`config.mk`:
```
export PLATFORM = asap7
export DESIGN_NAME = motoro3_step_sequencer
export DESIGN_NICKNAME = d
export VERILOG_FILES = /design/src/rtl/motoro3_seq_pkg.sv /design/src/rtl/motoro3_period_counter.sv /design/src/rtl/motoro3_step_sequencer.sv
export SDC_FILE = /design/constraint.sdc
export NUM_CORES = 1
export LEC_CHECK = 0
export BUFFER_PORTS_ARGS = -buffer_cell BUFx2_ASAP7_75t_R
export CAP_MARGIN = 20
export CELL_PAD_IN_SITES_DETAIL_PLACEMENT = 0
export CELL_PAD_IN_SITES_GLOBAL_PLACEMENT = 2
export CORE_AREA = 1 1 16.2 16.4
export CORNER = TC
export CTS_BUF_LIST = BUFx4_ASAP7_75t_R BUFx8_ASAP7_75t_R
export CTS_CLUSTER_DIAMETER = 15
export CTS_CLUSTER_SIZE = 8
export DETAILED_ROUTE_END_ITERATION = 10
export DIE_AREA = 0 0 17.2 17.4
export PLACE_DENSITY = 0.88
export SLEW_MARGIN = 20
export SYNTH_ARGS = -nofsm -noshare
export SYNTH_HDL_FRONTEND = slang
export SYNTH_SLANG_ARGS = --single-unit
export TNS_END_PERCENT = 100
```
`constraint.sdc`:
```
# times in ps, capacitances in fF
create_clock -name clk -period 460 [get_ports clk]
set_input_delay 69 -clock clk [delete_from_list [all_inputs] [get_ports clk]]
set_output_delay 69 -clock clk [all_outputs]
set_load 5 [all_outputs]
```
`src/rtl/motoro3_seq_pkg.sv`:
```
// rtl/motoro3_seq_pkg.sv - shared state encoding and constants for the motoro3 step sequencer
package motoro3_seq_pkg;

   typedef enum logic [1:0] {
      IDLE = 2'd0,
      RAMP = 2'd1,
      RUN  = 2'd2,
      STOP = 2'd3
   } seq_state_e;

   localparam logic [3:0] STEP_PARK  = 4'd15;
   localparam logic [3:0] STEP_LAST  = 4'd14;
   localparam int         PERIOD_MIN = 2;

endpackage

```
`src/rtl/motoro3_period_counter.sv`:
```
// rtl/motoro3_period_counter.sv - loadable step down-counter with period clamp and registered end-of-step strobes
module motoro3_period_counter
   import motoro3_seq_pkg::*;
#(
   parameter int CNT_W = 25
) (
   input  logic             clk_i,
   input  logic             rst_i,
   input  logic             load_i,
   input  logic             active_nxt_i,
   input  logic [CNT_W-1:0] period_i,
   output logic [CNT_W-1:0] cnt_o,
   output logic             last1_o,
   output logic             last2_o,
   output logic             boundary_o
);

   logic [CNT_W-1:0] cnt_q, cnt_d;
   logic [CNT_W-1:0] load_val;
   logic             last1_q, last2_q;

   always_comb begin
      load_val = (period_i < CNT_W'(PERIOD_MIN)) ? CNT_W'(PERIOD_MIN) : period_i;
      cnt_d    = cnt_q;
      if (load_i) begin
         cnt_d = load_val - CNT_W'(1);
      end else if (cnt_q != '0) begin
         cnt_d = cnt_q - CNT_W'(1);
      end
   end

   // Strobes are decoded from the next count so they line up with cnt_o as registers.
   always_ff @(posedge clk_i) begin
      if (rst_i) begin
         cnt_q   <= '0;
         last1_q <= 1'b0;
         last2_q <= 1'b0;
      end else begin
         cnt_q   <= cnt_d;
         last2_q <= (cnt_d == CNT_W'(1));
         last1_q <= active_nxt_i && (cnt_d == '0);
      end
   end

   assign cnt_o      = cnt_q;
   assign last1_o    = last1_q;
   assign last2_o    = last2_q;
   assign boundary_o = last1_q;

endmodule

```
`src/rtl/motoro3_step_sequencer.sv`:
```
// rtl/motoro3_step_sequencer.sv - step timebase FSM; soft-start RAMP present only with MOTORO3_SEQ_SOFTSTART_EN
module motoro3_step_sequencer
   import motoro3_seq_pkg::*;
#(
   parameter int CNT_W = 25,
   parameter int LEN_W = 16
) (
   input  logic             clk,
   input  logic             rst,
   input  logic             start,
   input  logic             stop,
   input  logic [CNT_W-1:0] m3r_periodInit,
   input  logic [CNT_W-1:0] m3r_periodRun,
   input  logic [CNT_W-1:0] m3r_periodDec,
   input  logic [LEN_W-1:0] m3r_plLenStart,
   input  logic [LEN_W-1:0] m3r_plLenRun,
   output logic [CNT_W-1:0] m3cnt,
   output logic             m3cntLast2,
   output logic             m3cntLast1,
   output logic [3:0]       sgStep,
   output logic [LEN_W-1:0] plLen,
   output logic             busy
);

   seq_state_e       state_q, state_d;
   logic [3:0]       step_q, step_d;
   logic [LEN_W-1:0] pllen_q, pllen_d;
   logic [CNT_W-1:0] period_q, period_d;
   logic             busy_q;
   logic             load;
   logic             boundary;

`ifdef MOTORO3_SEQ_SOFTSTART_EN
   logic [CNT_W-1:0] ramp_p;
   // Saturate at the run period; an underflowing subtraction also lands there.
   assign ramp_p = ((m3r_periodDec > period_q) || (period_q - m3r_periodDec <= m3r_periodRun))
                   ? m3r_periodRun : (period_q - m3r_periodDec);
`else
   logic unused_cfg;
   assign unused_cfg = ^{m3r_periodInit, m3r_periodDec, m3r_plLenStart};
`endif

   always_comb begin
      state_d  = state_q;
      step_d   = step_q;
      pllen_d  = pllen_q;
      period_d = period_q;
      load     = 1'b0;
      case (state_q)
         IDLE: begin
            if (start && !stop) begin
               load     = 1'b1;
               step_d   = '0;
               state_d  = RUN;
               period_d = m3r_periodRun;
               pllen_d  = m3r_plLenRun;
`ifdef MOTORO3_SEQ_SOFTSTART_EN
               if (m3r_periodInit > m3r_periodRun) begin
                  state_d  = RAMP;
                  period_d = m3r_periodInit;
                  pllen_d  = m3r_plLenStart;
               end
`endif
            end
         end
         RAMP, RUN: begin
            if (stop && boundary) begin
               state_d  = IDLE;
               step_d   = STEP_PARK;
               pllen_d  = '0;
               period_d = '0;
            end else if (stop) begin
               state_d = STOP;
            end else if (boundary) begin
               load     = 1'b1;
               step_d   = (step_q == STEP_LAST) ? 4'd0 : step_q + 4'd1;
               state_d  = RUN;
               period_d = m3r_periodRun;
               pllen_d  = m3r_plLenRun;
`ifdef MOTORO3_SEQ_SOFTSTART_EN
               if ((state_q == RAMP) && (ramp_p != m3r_periodRun)) begin
                  state_d  = RAMP;
                  period_d = ramp_p;
                  pllen_d  = m3r_plLenStart;
               end
`endif
            end
         end
         STOP: begin
            if (boundary) begin
               state_d  = IDLE;
               step_d   = STEP_PARK;
               pllen_d  = '0;
               period_d = '0;
            end
         end
         default: state_d = IDLE;
      endcase
   end

   always_ff @(posedge clk) begin
      if (rst) begin
         state_q  <= IDLE;
         step_q   <= STEP_PARK;
         pllen_q  <= '0;
         period_q <= '0;
         busy_q   <= 1'b0;
      end else begin
         state_q  <= state_d;
         step_q   <= step_d;
         pllen_q  <= pllen_d;
         period_q <= period_d;
         busy_q   <= (state_d != IDLE);
      end
   end

   motoro3_period_counter #(.CNT_W(CNT_W)) u_period_counter (
      .clk_i        (clk),
      .rst_i        (rst),
      .load_i       (load),
      .active_nxt_i (state_d != IDLE),
      .period_i     (period_d),
      .cnt_o        (m3cnt),
      .last1_o      (m3cntLast1),
      .last2_o      (m3cntLast2),
      .boundary_o   (boundary)
   );

   assign sgStep = step_q;
   assign plLen  = pllen_q;
   assign busy   = busy_q;

endmodule

```
`asap7_excerpts/config.mk`:
```
# Some lines of asap7/config.mk
# The design's config.mk overrides what is set with ?=.
export DONT_USE_CELLS          = *x1p*_ASAP7* *xp*_ASAP7*
export DONT_USE_CELLS          += SDF* ICG*
export PLACE_DENSITY ?= 0.60
export MIN_ROUTING_LAYER       ?= M2
export MIN_CLK_ROUTING_LAYER   ?= M4
export MAX_ROUTING_LAYER       ?= M7
```
`asap7_excerpts/tech.lef`:
```
# Some lines of asap7/lef/asap7_tech_1x_201209.lef
LAYER M2
  TYPE ROUTING ;
  DIRECTION HORIZONTAL ;
  WIDTH 0.018 ;
  PITCH 0.045 0.036 ;
END M2
LAYER M3
  TYPE ROUTING ;
  DIRECTION VERTICAL ;
  PITCH 0.036 ;
  WIDTH 0.018 ;
END M3
LAYER M4
  TYPE ROUTING ;
  DIRECTION HORIZONTAL ;
  PITCH 0.048 ;
  WIDTH 0.024 ;
END M4
LAYER M5
  TYPE ROUTING ;
  DIRECTION VERTICAL ;
  PITCH 0.048 ;
  WIDTH 0.024 ;
END M5
LAYER M6
  TYPE ROUTING ;
  DIRECTION HORIZONTAL ;
  PITCH 0.064 ;
  WIDTH 0.032 ;
END M6
LAYER M7
  TYPE ROUTING ;
  DIRECTION VERTICAL ;
  PITCH 0.064 ;
  WIDTH 0.032 ;
  TYPE ROUTING ;
  DIRECTION VERTICAL ;
END M7
# Some lines of asap7/lef/asap7sc7p5t_28_R_1x_220121a.lef
SITE asap7sc7p5t
  CLASS CORE ;
  SIZE 0.054 BY 0.270 ;
END asap7sc7p5t
```
`asap7_excerpts/setRC.tcl`:
```
# Some lines of asap7/setRC.tcl
# kohm/um and fF/um, for estimates until the routed wires are extracted.
set_layer_rc -layer M2 -resistance 4.62311E-02 -capacitance 1.84542E-01
set_layer_rc -layer M3 -resistance 3.63251E-02 -capacitance 1.53955E-01
set_layer_rc -layer M4 -resistance 2.03083E-02 -capacitance 1.89434E-01
set_layer_rc -layer M5 -resistance 1.93005E-02 -capacitance 1.71593E-01
set_layer_rc -layer M6 -resistance 1.18619E-02 -capacitance 1.76146E-01
set_layer_rc -layer M7 -resistance 1.25311E-02 -capacitance 1.47030E-01
set_wire_rc -signal -resistance 3.23151E-02 -capacitance 1.73323E-01
set_wire_rc -clock -resistance 5.13971E-02 -capacitance 1.44549E-01
```
`asap7_excerpts/cells.lib`:
```
/* Excerpt of the cell library that the flow read, with its values unchanged. It holds, for a
   selection of cell families, the type with the most total area after synthesis. Some cells of the
   worst setup path after synthesis are included. Some of that path's arcs have their delay table,
   with only the index points near the path's slews and loads. Of an arc's conditions, only those
   that set its delay on the path are kept. Further tables are examples, with their first few index
   points only. Units and nominal conditions, the same in each file, are given once. Everything else
   is left out. */
/* asap7/lib/NLDM/asap7sc7p5t_AO_RVT_TT_nldm_211120.lib.gz */
library (asap7sc7p5t_AO_RVT_TT_nldm_211120) {
  delay_model : table_lookup;
  capacitive_load_unit (1,ff);
  leakage_power_unit : "1pW";
  time_unit : "1ps";
  voltage_unit : "1V";
  input_threshold_pct_fall : 50;
  input_threshold_pct_rise : 50;
  nom_temperature : 25;
  nom_voltage : 0.7;
  output_threshold_pct_fall : 50;
  output_threshold_pct_rise : 50;
  slew_lower_threshold_pct_fall : 10;
  slew_lower_threshold_pct_rise : 10;
  slew_upper_threshold_pct_fall : 90;
  slew_upper_threshold_pct_rise : 90;
  operating_conditions (PVT_0P7V_25C) {
    process : 1;
    temperature : 25;
    voltage : 0.7;
  }
  lu_table_template (delay_template_7x7_x1) {
    variable_1 : input_net_transition;
    variable_2 : total_output_net_capacitance;
  }
  cell (AO32x1_ASAP7_75t_R) {
    area : 0.11664;
    pin (Y) {
      direction : output;
      function : "(A1 * A2 * A3) + (B1 * B2)";
      timing () {
        related_pin : "A1";
        timing_sense : positive_unate;
        timing_type : combinational;
        when : "(A2 * A3 * B1 * !B2)";
        cell_fall (delay_template_7x7_x1) {
          index_1 ("10, 20, 40");
          index_2 ("0.72, 1.44");
          values ( \
            "27.9323, 31.2992", \
            "30.3594, 33.7406", \
            "35.1016, 38.5225" \
          );
        }
      }
    }
    pin (A1) {
      direction : input;
      capacitance : 0.502399;
    }
    pin (A2) {
      direction : input;
      capacitance : 0.416872;
    }
    pin (A3) {
      direction : input;
      capacitance : 0.465327;
    }
    pin (B1) {
      direction : input;
      capacitance : 0.443051;
    }
    pin (B2) {
      direction : input;
      capacitance : 0.401133;
    }
  }
}
/* asap7/lib/NLDM/asap7sc7p5t_INVBUF_RVT_TT_nldm_220122.lib.gz */
library (asap7sc7p5t_INVBUF_RVT_TT_nldm_211120) {
  lu_table_template (delay_template_7x7_x1) {
    variable_1 : input_net_transition;
    variable_2 : total_output_net_capacitance;
  }
  cell (BUFx3_ASAP7_75t_R) {
    area : 0.08748;
    pin (Y) {
      direction : output;
      function : "A";
      timing () {
        related_pin : "A";
        timing_sense : positive_unate;
        timing_type : combinational;
        cell_rise (delay_template_7x7_x1) {
          index_1 ("5, 10");
          index_2 ("5.76, 11.52");
          values ( \
            "21.9643, 29.8402", \
            "23.7218, 31.6066" \
          );
        }
      }
    }
    pin (A) {
      direction : input;
      capacitance : 0.62959;
    }
  }
  cell (INVx1_ASAP7_75t_R) {
    area : 0.04374;
    leakage_power () {
      value : 51.1588;
    }
    pin (Y) {
      direction : output;
      function : "!A";
    }
    pin (A) {
      direction : input;
      capacitance : 0.619928;
    }
  }
}
/* asap7/lib/NLDM/asap7sc7p5t_SEQ_RVT_TT_nldm_220123.lib */
library (asap7sc7p5t_SEQ_RVT_TT_nldm_220123) {
  power_lut_template (passive_power_template_7x1) {
    variable_1 : input_transition_time;
  }
  cell (DFFHQNx1_ASAP7_75t_R) {
    area : 0.2916;
    leakage_power () {
      value : 229.737;
    }
    pin (QN) {
      direction : output;
      function : "IQN";
    }
    pin (CLK) {
      direction : input;
      capacitance : 0.474736;
      internal_power () {
        when : "(!D * !QN)";
        fall_power (passive_power_template_7x1) {
          index_1 ("5, 10");
          values ( \
            "0.573837, 0.570405" \
          );
        }
      }
    }
    pin (D) {
      direction : input;
      capacitance : 0.558822;
    }
    ff (IQN,IQNN) {
      clocked_on : "CLK";
      next_state : "!D";
    }
  }
}
/* asap7/lib/NLDM/asap7sc7p5t_SIMPLE_RVT_TT_nldm_211120.lib.gz */
library (asap7sc7p5t_SIMPLE_RVT_TT_nldm_211120) {
  lu_table_template (delay_template_7x7_x1) {
    variable_1 : input_net_transition;
    variable_2 : total_output_net_capacitance;
  }
  cell (AND2x2_ASAP7_75t_R) {
    area : 0.08748;
    leakage_power () {
      value : 149.786;
    }
    pin (Y) {
      direction : output;
      function : "(A * B)";
    }
    pin (A) {
      direction : input;
      capacitance : 0.483326;
    }
    pin (B) {
      direction : input;
      capacitance : 0.526322;
    }
  }
  cell (AND4x2_ASAP7_75t_R) {
    area : 0.11664;
    pin (Y) {
      direction : output;
      function : "(A * B * C * D)";
      timing () {
        related_pin : "D";
        timing_sense : positive_unate;
        timing_type : combinational;
        cell_rise (delay_template_7x7_x1) {
          index_1 ("10, 20, 40, 80");
          index_2 ("1.44, 2.88");
          values ( \
            "36.7973, 41.5265", \
            "38.3768, 43.1163", \
            "41.1233, 45.8647", \
            "45.4448, 50.3057" \
          );
        }
      }
    }
    pin (A) {
      direction : input;
      capacitance : 0.594102;
    }
    pin (B) {
      direction : input;
      capacitance : 0.551155;
    }
    pin (C) {
      direction : input;
      capacitance : 0.548683;
    }
    pin (D) {
      direction : input;
      capacitance : 0.565816;
    }
  }
  cell (NOR2x1_ASAP7_75t_R) {
    area : 0.08748;
    leakage_power () {
      value : 82.0628;
    }
    pin (Y) {
      direction : output;
      function : "(!A * !B)";
    }
    pin (A) {
      direction : input;
      capacitance : 1.00136;
    }
    pin (B) {
      direction : input;
      capacitance : 1.01718;
    }
  }
  cell (XNOR2x2_ASAP7_75t_R) {
    area : 0.16038;
    leakage_power () {
      value : 236.537;
    }
    pin (Y) {
      direction : output;
      function : "(A * B) + (!A * !B)";
      timing () {
        related_pin : "B";
        timing_sense : negative_unate;
        timing_type : combinational;
        when : "!A";
        cell_fall (delay_template_7x7_x1) {
          index_1 ("10, 20, 40");
          index_2 ("1.44, 2.88, 5.76");
          values ( \
            "35.6131, 39.2336, 45.1802", \
            "38.2382, 41.883, 47.8217", \
            "42.1618, 45.8018, 51.7357" \
          );
        }
      }
    }
    pin (A) {
      direction : input;
      capacitance : 0.972655;
    }
    pin (B) {
      direction : input;
      capacitance : 0.940348;
    }
  }
}
```
The excerpt's cells in the synthesized netlist
cells by type
  cell              count  total area (um^2)
  DFFHQNx1          75     21.870
  NOR2x1            53     4.636
  AND2x2            49     4.287
  INVx1             88     3.849
  XNOR2x2           24     3.849
  AO32x1            27     3.149
  AND4x2            2      0.233
  BUFx3             2      0.175
  other types (33)  228    26.011
  all cells         548    68.059

Slew, load and delay along the worst setup path after synthesis
No wires, ideal clock.

start of the path
  kind = input to register
  arrival at the input port = 69.0 ps

arc by arc
  cell      timing arc  edges         input transition (ps)  fanout  output load (fF)  arc delay (ps)  output arrival (ps)
  BUFx3     A to Y      rise to rise  0.0                    9       5.94              20.4            89.4
  INVx1     A to Y      rise to fall  21.5                   3       1.61              14.3            103.8
  AO32x1    A1 to Y     fall to fall  15.9                   1       1.20              31.6            135.4
  BUFx6f    A to Y      fall to fall  15.1                   5       7.61              22.9            158.3
  BUFx12f   A to Y      fall to fall  13.4                   10      7.90              20.2            178.5
  AO32x2    B1 to Y     fall to fall  10.0                   4       3.38              42.0            220.5
  AOI221x1  C to Y      fall to rise  21.3                   5       2.64              28.4            248.9
  AND5x1    D to Y      rise to rise  44.2                   2       0.80              46.4            295.3
  OA211x2   B to Y      rise to rise  17.7                   2       1.93              31.4            326.7
  XNOR2x2   B to Y      rise to fall  16.8                   1       0.98              36.2            362.9
  AOI22x1   B1 to Y     fall to rise  10.6                   2       1.61              17.6            380.5
  AND4x1    A to Y      rise to rise  34.1                   1       0.51              32.6            413.1
  AND5x1    E to Y      rise to rise  13.2                   2       1.12              43.2            456.3
  AND4x2    D to Y      rise to rise  20.2                   1       0.56              35.5            491.8

end of the path
  data arrival time = 491.8 ps
  data required time = 439.5 ps
  slack = -52.2 ps

==> impl_metrics.toml <==
[worst_setup_path]
r2r_slack_ps = -51
slowest_delay_ps = 77
crit_type = "reg -> reg"
crit_required_ps = 512
cp.arrival_ps = 562
crit_chain = "XOR2x1, AO32x2, BUFx6f, AOI22x1, BUFx3, AND3x1, AND5x1, OA211x2, XNOR2x2, AOI22x1, AND4x1, AND5x1, AND4x2"
rr_endpoint = "u_period_counter.boundary_o$_SDFF_PP0_"
slowest_stage = "DFFHQNx2"
worstSetupEndpointType = "flip-flop"
crit-reg2reg-launch = "state_q[1]$_SDFF_PP0_"
crit_fanout = 8
reg2reg_depth = 13
cp-start-kind = "flip-flop"

[floorplan]
rows = 56
start_util_pct = 29.7
core_area_um2 = 229
ios = 159
die_y_um = 17.4
die_x_um = 17.2
die-area_um2 = 299

[place]
io_buffer_count = 92
placed_area_um2 = 85.4
dp_hpwl_um = 1300
gp_congestion = 0.575

[outcome]
violations = "setup timing"
status = "complete, but fails checks"

[timing]
timing.fmax_mhz = 1960
fin_skew_ps = 4.97
slew_headroom_pct = 42.5
worst_slew_pin_slew_ps = 184
period_share_pct = 111
hold_viol = 0
drv_slew = 0
worst_slack_ps = -50.6
fin_tns_setup_ps = -91.8
rsz0062_at_grt = "yes"
setup_viol = 2
min_period_ps = 511
timing.hold.ws_ps = 35.0

[final_layout]
layout-drive-gt1-share_pct = 48.4
post-route-util_pct = 38.4
fin_area_um2 = 88.0
area_growth_pct = 29.3
final_nets = 858
n_antenna_cell = 0

[cts]
cts_tree = "built"
cts_sinks = 75
cts_buffers = 9
root_buffer = "BUFx4"
clkLatencyLatePin_ps = 65
clkTransAtPathRegs_ps = 29
clk_path_buf_depth = 2
h-tree-depth = 3

[logic_synthesis]
synthSimpleGateAreaFrac_pct = 27.0
yosys_register_bits = 75
yosys_warnings = 1
synth-xor-area-share_pct = 8.14
ys.flop_type = "DFFHQNx1"
synthAdderAreaFrac_pct = 0
syn_avg_cell_area_um2 = 0.124
async_flop_share_pct = 0
yosysSeqAreaShare_pct = 32.1
synth_top_area_share_pct = 32.1
synth_comb_area_leader = "simple AND/OR/NAND/NOR gates"
synth_compound_area_share_pct = 22.5
netlist_area_um2 = 68.1
syn-num-nets = 659
yosys-top-cells-area = "DFFHQNx1 32%, NOR2x1 6.8%, AND2x2 6.3%"
ys_types = 41
yosysTopAreaCell = "DFFHQNx1"
netlist_instances = 548

[hold_path]
hold_end = "plLen[2]$_SDFFE_PP0P_"
min_path_cells = 3
hp-class = "in -> reg"
holdCritStartpoint = "m3r_plLenRun[2]"

[drt]
dr.pass1.iters = 4
first_iter_violations = 106
wirelength_um = 1640
routed-via-count = 5541
detail-route-antenna-nets = 0
avgRoutedWirePerCell_um = 1.89
drc = 0
via_per_inst = 6.41

[run]
cap_violations = 0

[power_and_ir_drop]
p_per_area_nw_per_um2 = 9250
p_leak_nw = 84.9
peakVddDrop_uv = 2600
power.total_uw = 814

[global_route]
grt_use_total_pct = 6.65
grt_max_degree = 45
overflow = 0
grt_pass1_vias = 5230
grt_pass1_wl_um = 2540
-- power by group --
group          switching, mW  internal [mW]
logic                  0.206          0.242
clock network         0.0785         0.0435
registers             0.0153          0.230
-- metrics by stage --
step | setup WS [ps] | cells
after floorplan | -38.2 | 548
after global placement | -63.1 | 838
after detailed placement | -67.0 | 838
after CTS | -48.4 | 862
after global routing | -58.4 | 864
final | -50.6 | 864
-- metal layers --
layer  vias up  wire, um  global-route usage, %
M5           2        91                   2.78
M4          79       126                   1.90
M7           -         0                      0
M1        2271         -                      -
M3         285       752                   12.9
M6           0         0                      0
M2        2904       665                   15.0
-- final cells by class --
type	count	area, um^2
Tap cell	112	3.27
Inverter	88	3.86
Clock buffer	9	0.919
Clock inverter	7	0.642
Multi-Input combinational cell	355	39.2
Fill cell	1179	141
Sequential cell	75	21.9
Timing Repair Buffer	218	18.2
-- worst max path at each step --
stage,cells after the start,from,to
floorplan,14,state_q[1]$_SDFF_PP0_,u_period_counter.boundary_o$_SDFF_PP0_
global placement,13,state_q[0]$_SDFF_PP0_,u_period_counter.boundary_o$_SDFF_PP0_
detailed placement,13,state_q[0]$_SDFF_PP0_,u_period_counter.boundary_o$_SDFF_PP0_
CTS,13,state_q[1]$_SDFF_PP0_,u_period_counter.boundary_o$_SDFF_PP0_
global route,13,state_q[1]$_SDFF_PP0_,u_period_counter.boundary_o$_SDFF_PP0_
finish,13,state_q[1]$_SDFF_PP0_,u_period_counter.boundary_o$_SDFF_PP0_
-- layout by cell type, fill, tap and decap left out, types with 3 or more instances in the layout --
master    netlist  routed
AND3x1         25      25
BUFx2          20      93
AOI22x1        26      26
AO221x1         3       3
OR2x2           8       8
OR3x1           8       8
XNOR2x2        24      24
NAND2x1        11      11
AND4x1         21      21
OR4x1           4       4
OA211x2        15      15
DFFHQNx1       75      73
AND5x1          5       5
XOR2x2          4       4
AO22x1          4       4
NOR2x1         53      53
BUFx6f          4       8
BUFx4           0       9
XNOR2x1         4       4
AO32x1         27      26
AOI21x1         5       5
INVx1          88      87
BUFx3           2     116
AO21x1         24      24
OA21x2         14      14
AND2x2         49      49
-- cell usage after synthesis, drive strengths merged (7+ instances only) --
cell type  number
DFFHQN         75
INV            88
AO32           28
OR3             8
OR2             8
AND5            7
AND4           23
BUF            30
XNOR2          28
OA211          15
NOR2           53
AND2           50
OA21           14
AND3           26
AO21           26
NAND2          12
AOI22          26
-- kinds of logic after synthesis --
| group | after synthesis |
|---|---|
| buffers and inverters | 118 |
| and+or+nand+nor | 193 |
| xor gates and xnor gates | 34 |
| AOI/OAI and AO/OA | 128 |
| DFF | 75 |
-- sequential cells by signal (all words and copies together) (netlist names) --
| signal | count |
|---|---|
| u_period_counter.boundary_o | 1 |
| u_period_counter.cnt_o | 25 |
| period_q | 25 |
| state_q | 2 |
| busy | 1 |
| u_period_counter.last2_o | 1 |
| sgStep | 4 |
| plLen | 16 |
-- critical path, delay by kind of cell, from the launching register on --
kind	cells	cell delay, ps
DFF	1	77
xor gates and xnor gates	2	69
AOI/OAI and AO/OA	4	120
buffers and inverters	2	53
and+or+nand+nor	5	175
-- repair_timing --
item | 4_1_cts | 5_1_grt
hold endpoints to repair | 0 | 0
hold buffers | 0 | 0
setup endpoints to repair | 3 | 2
gates resized for setup | 7 | 1
pin swaps | 10 | 5
cloned | 1 | 0
setup buffers | 7 | 2
Note: power is estimated with default switching activity, not from simulation.
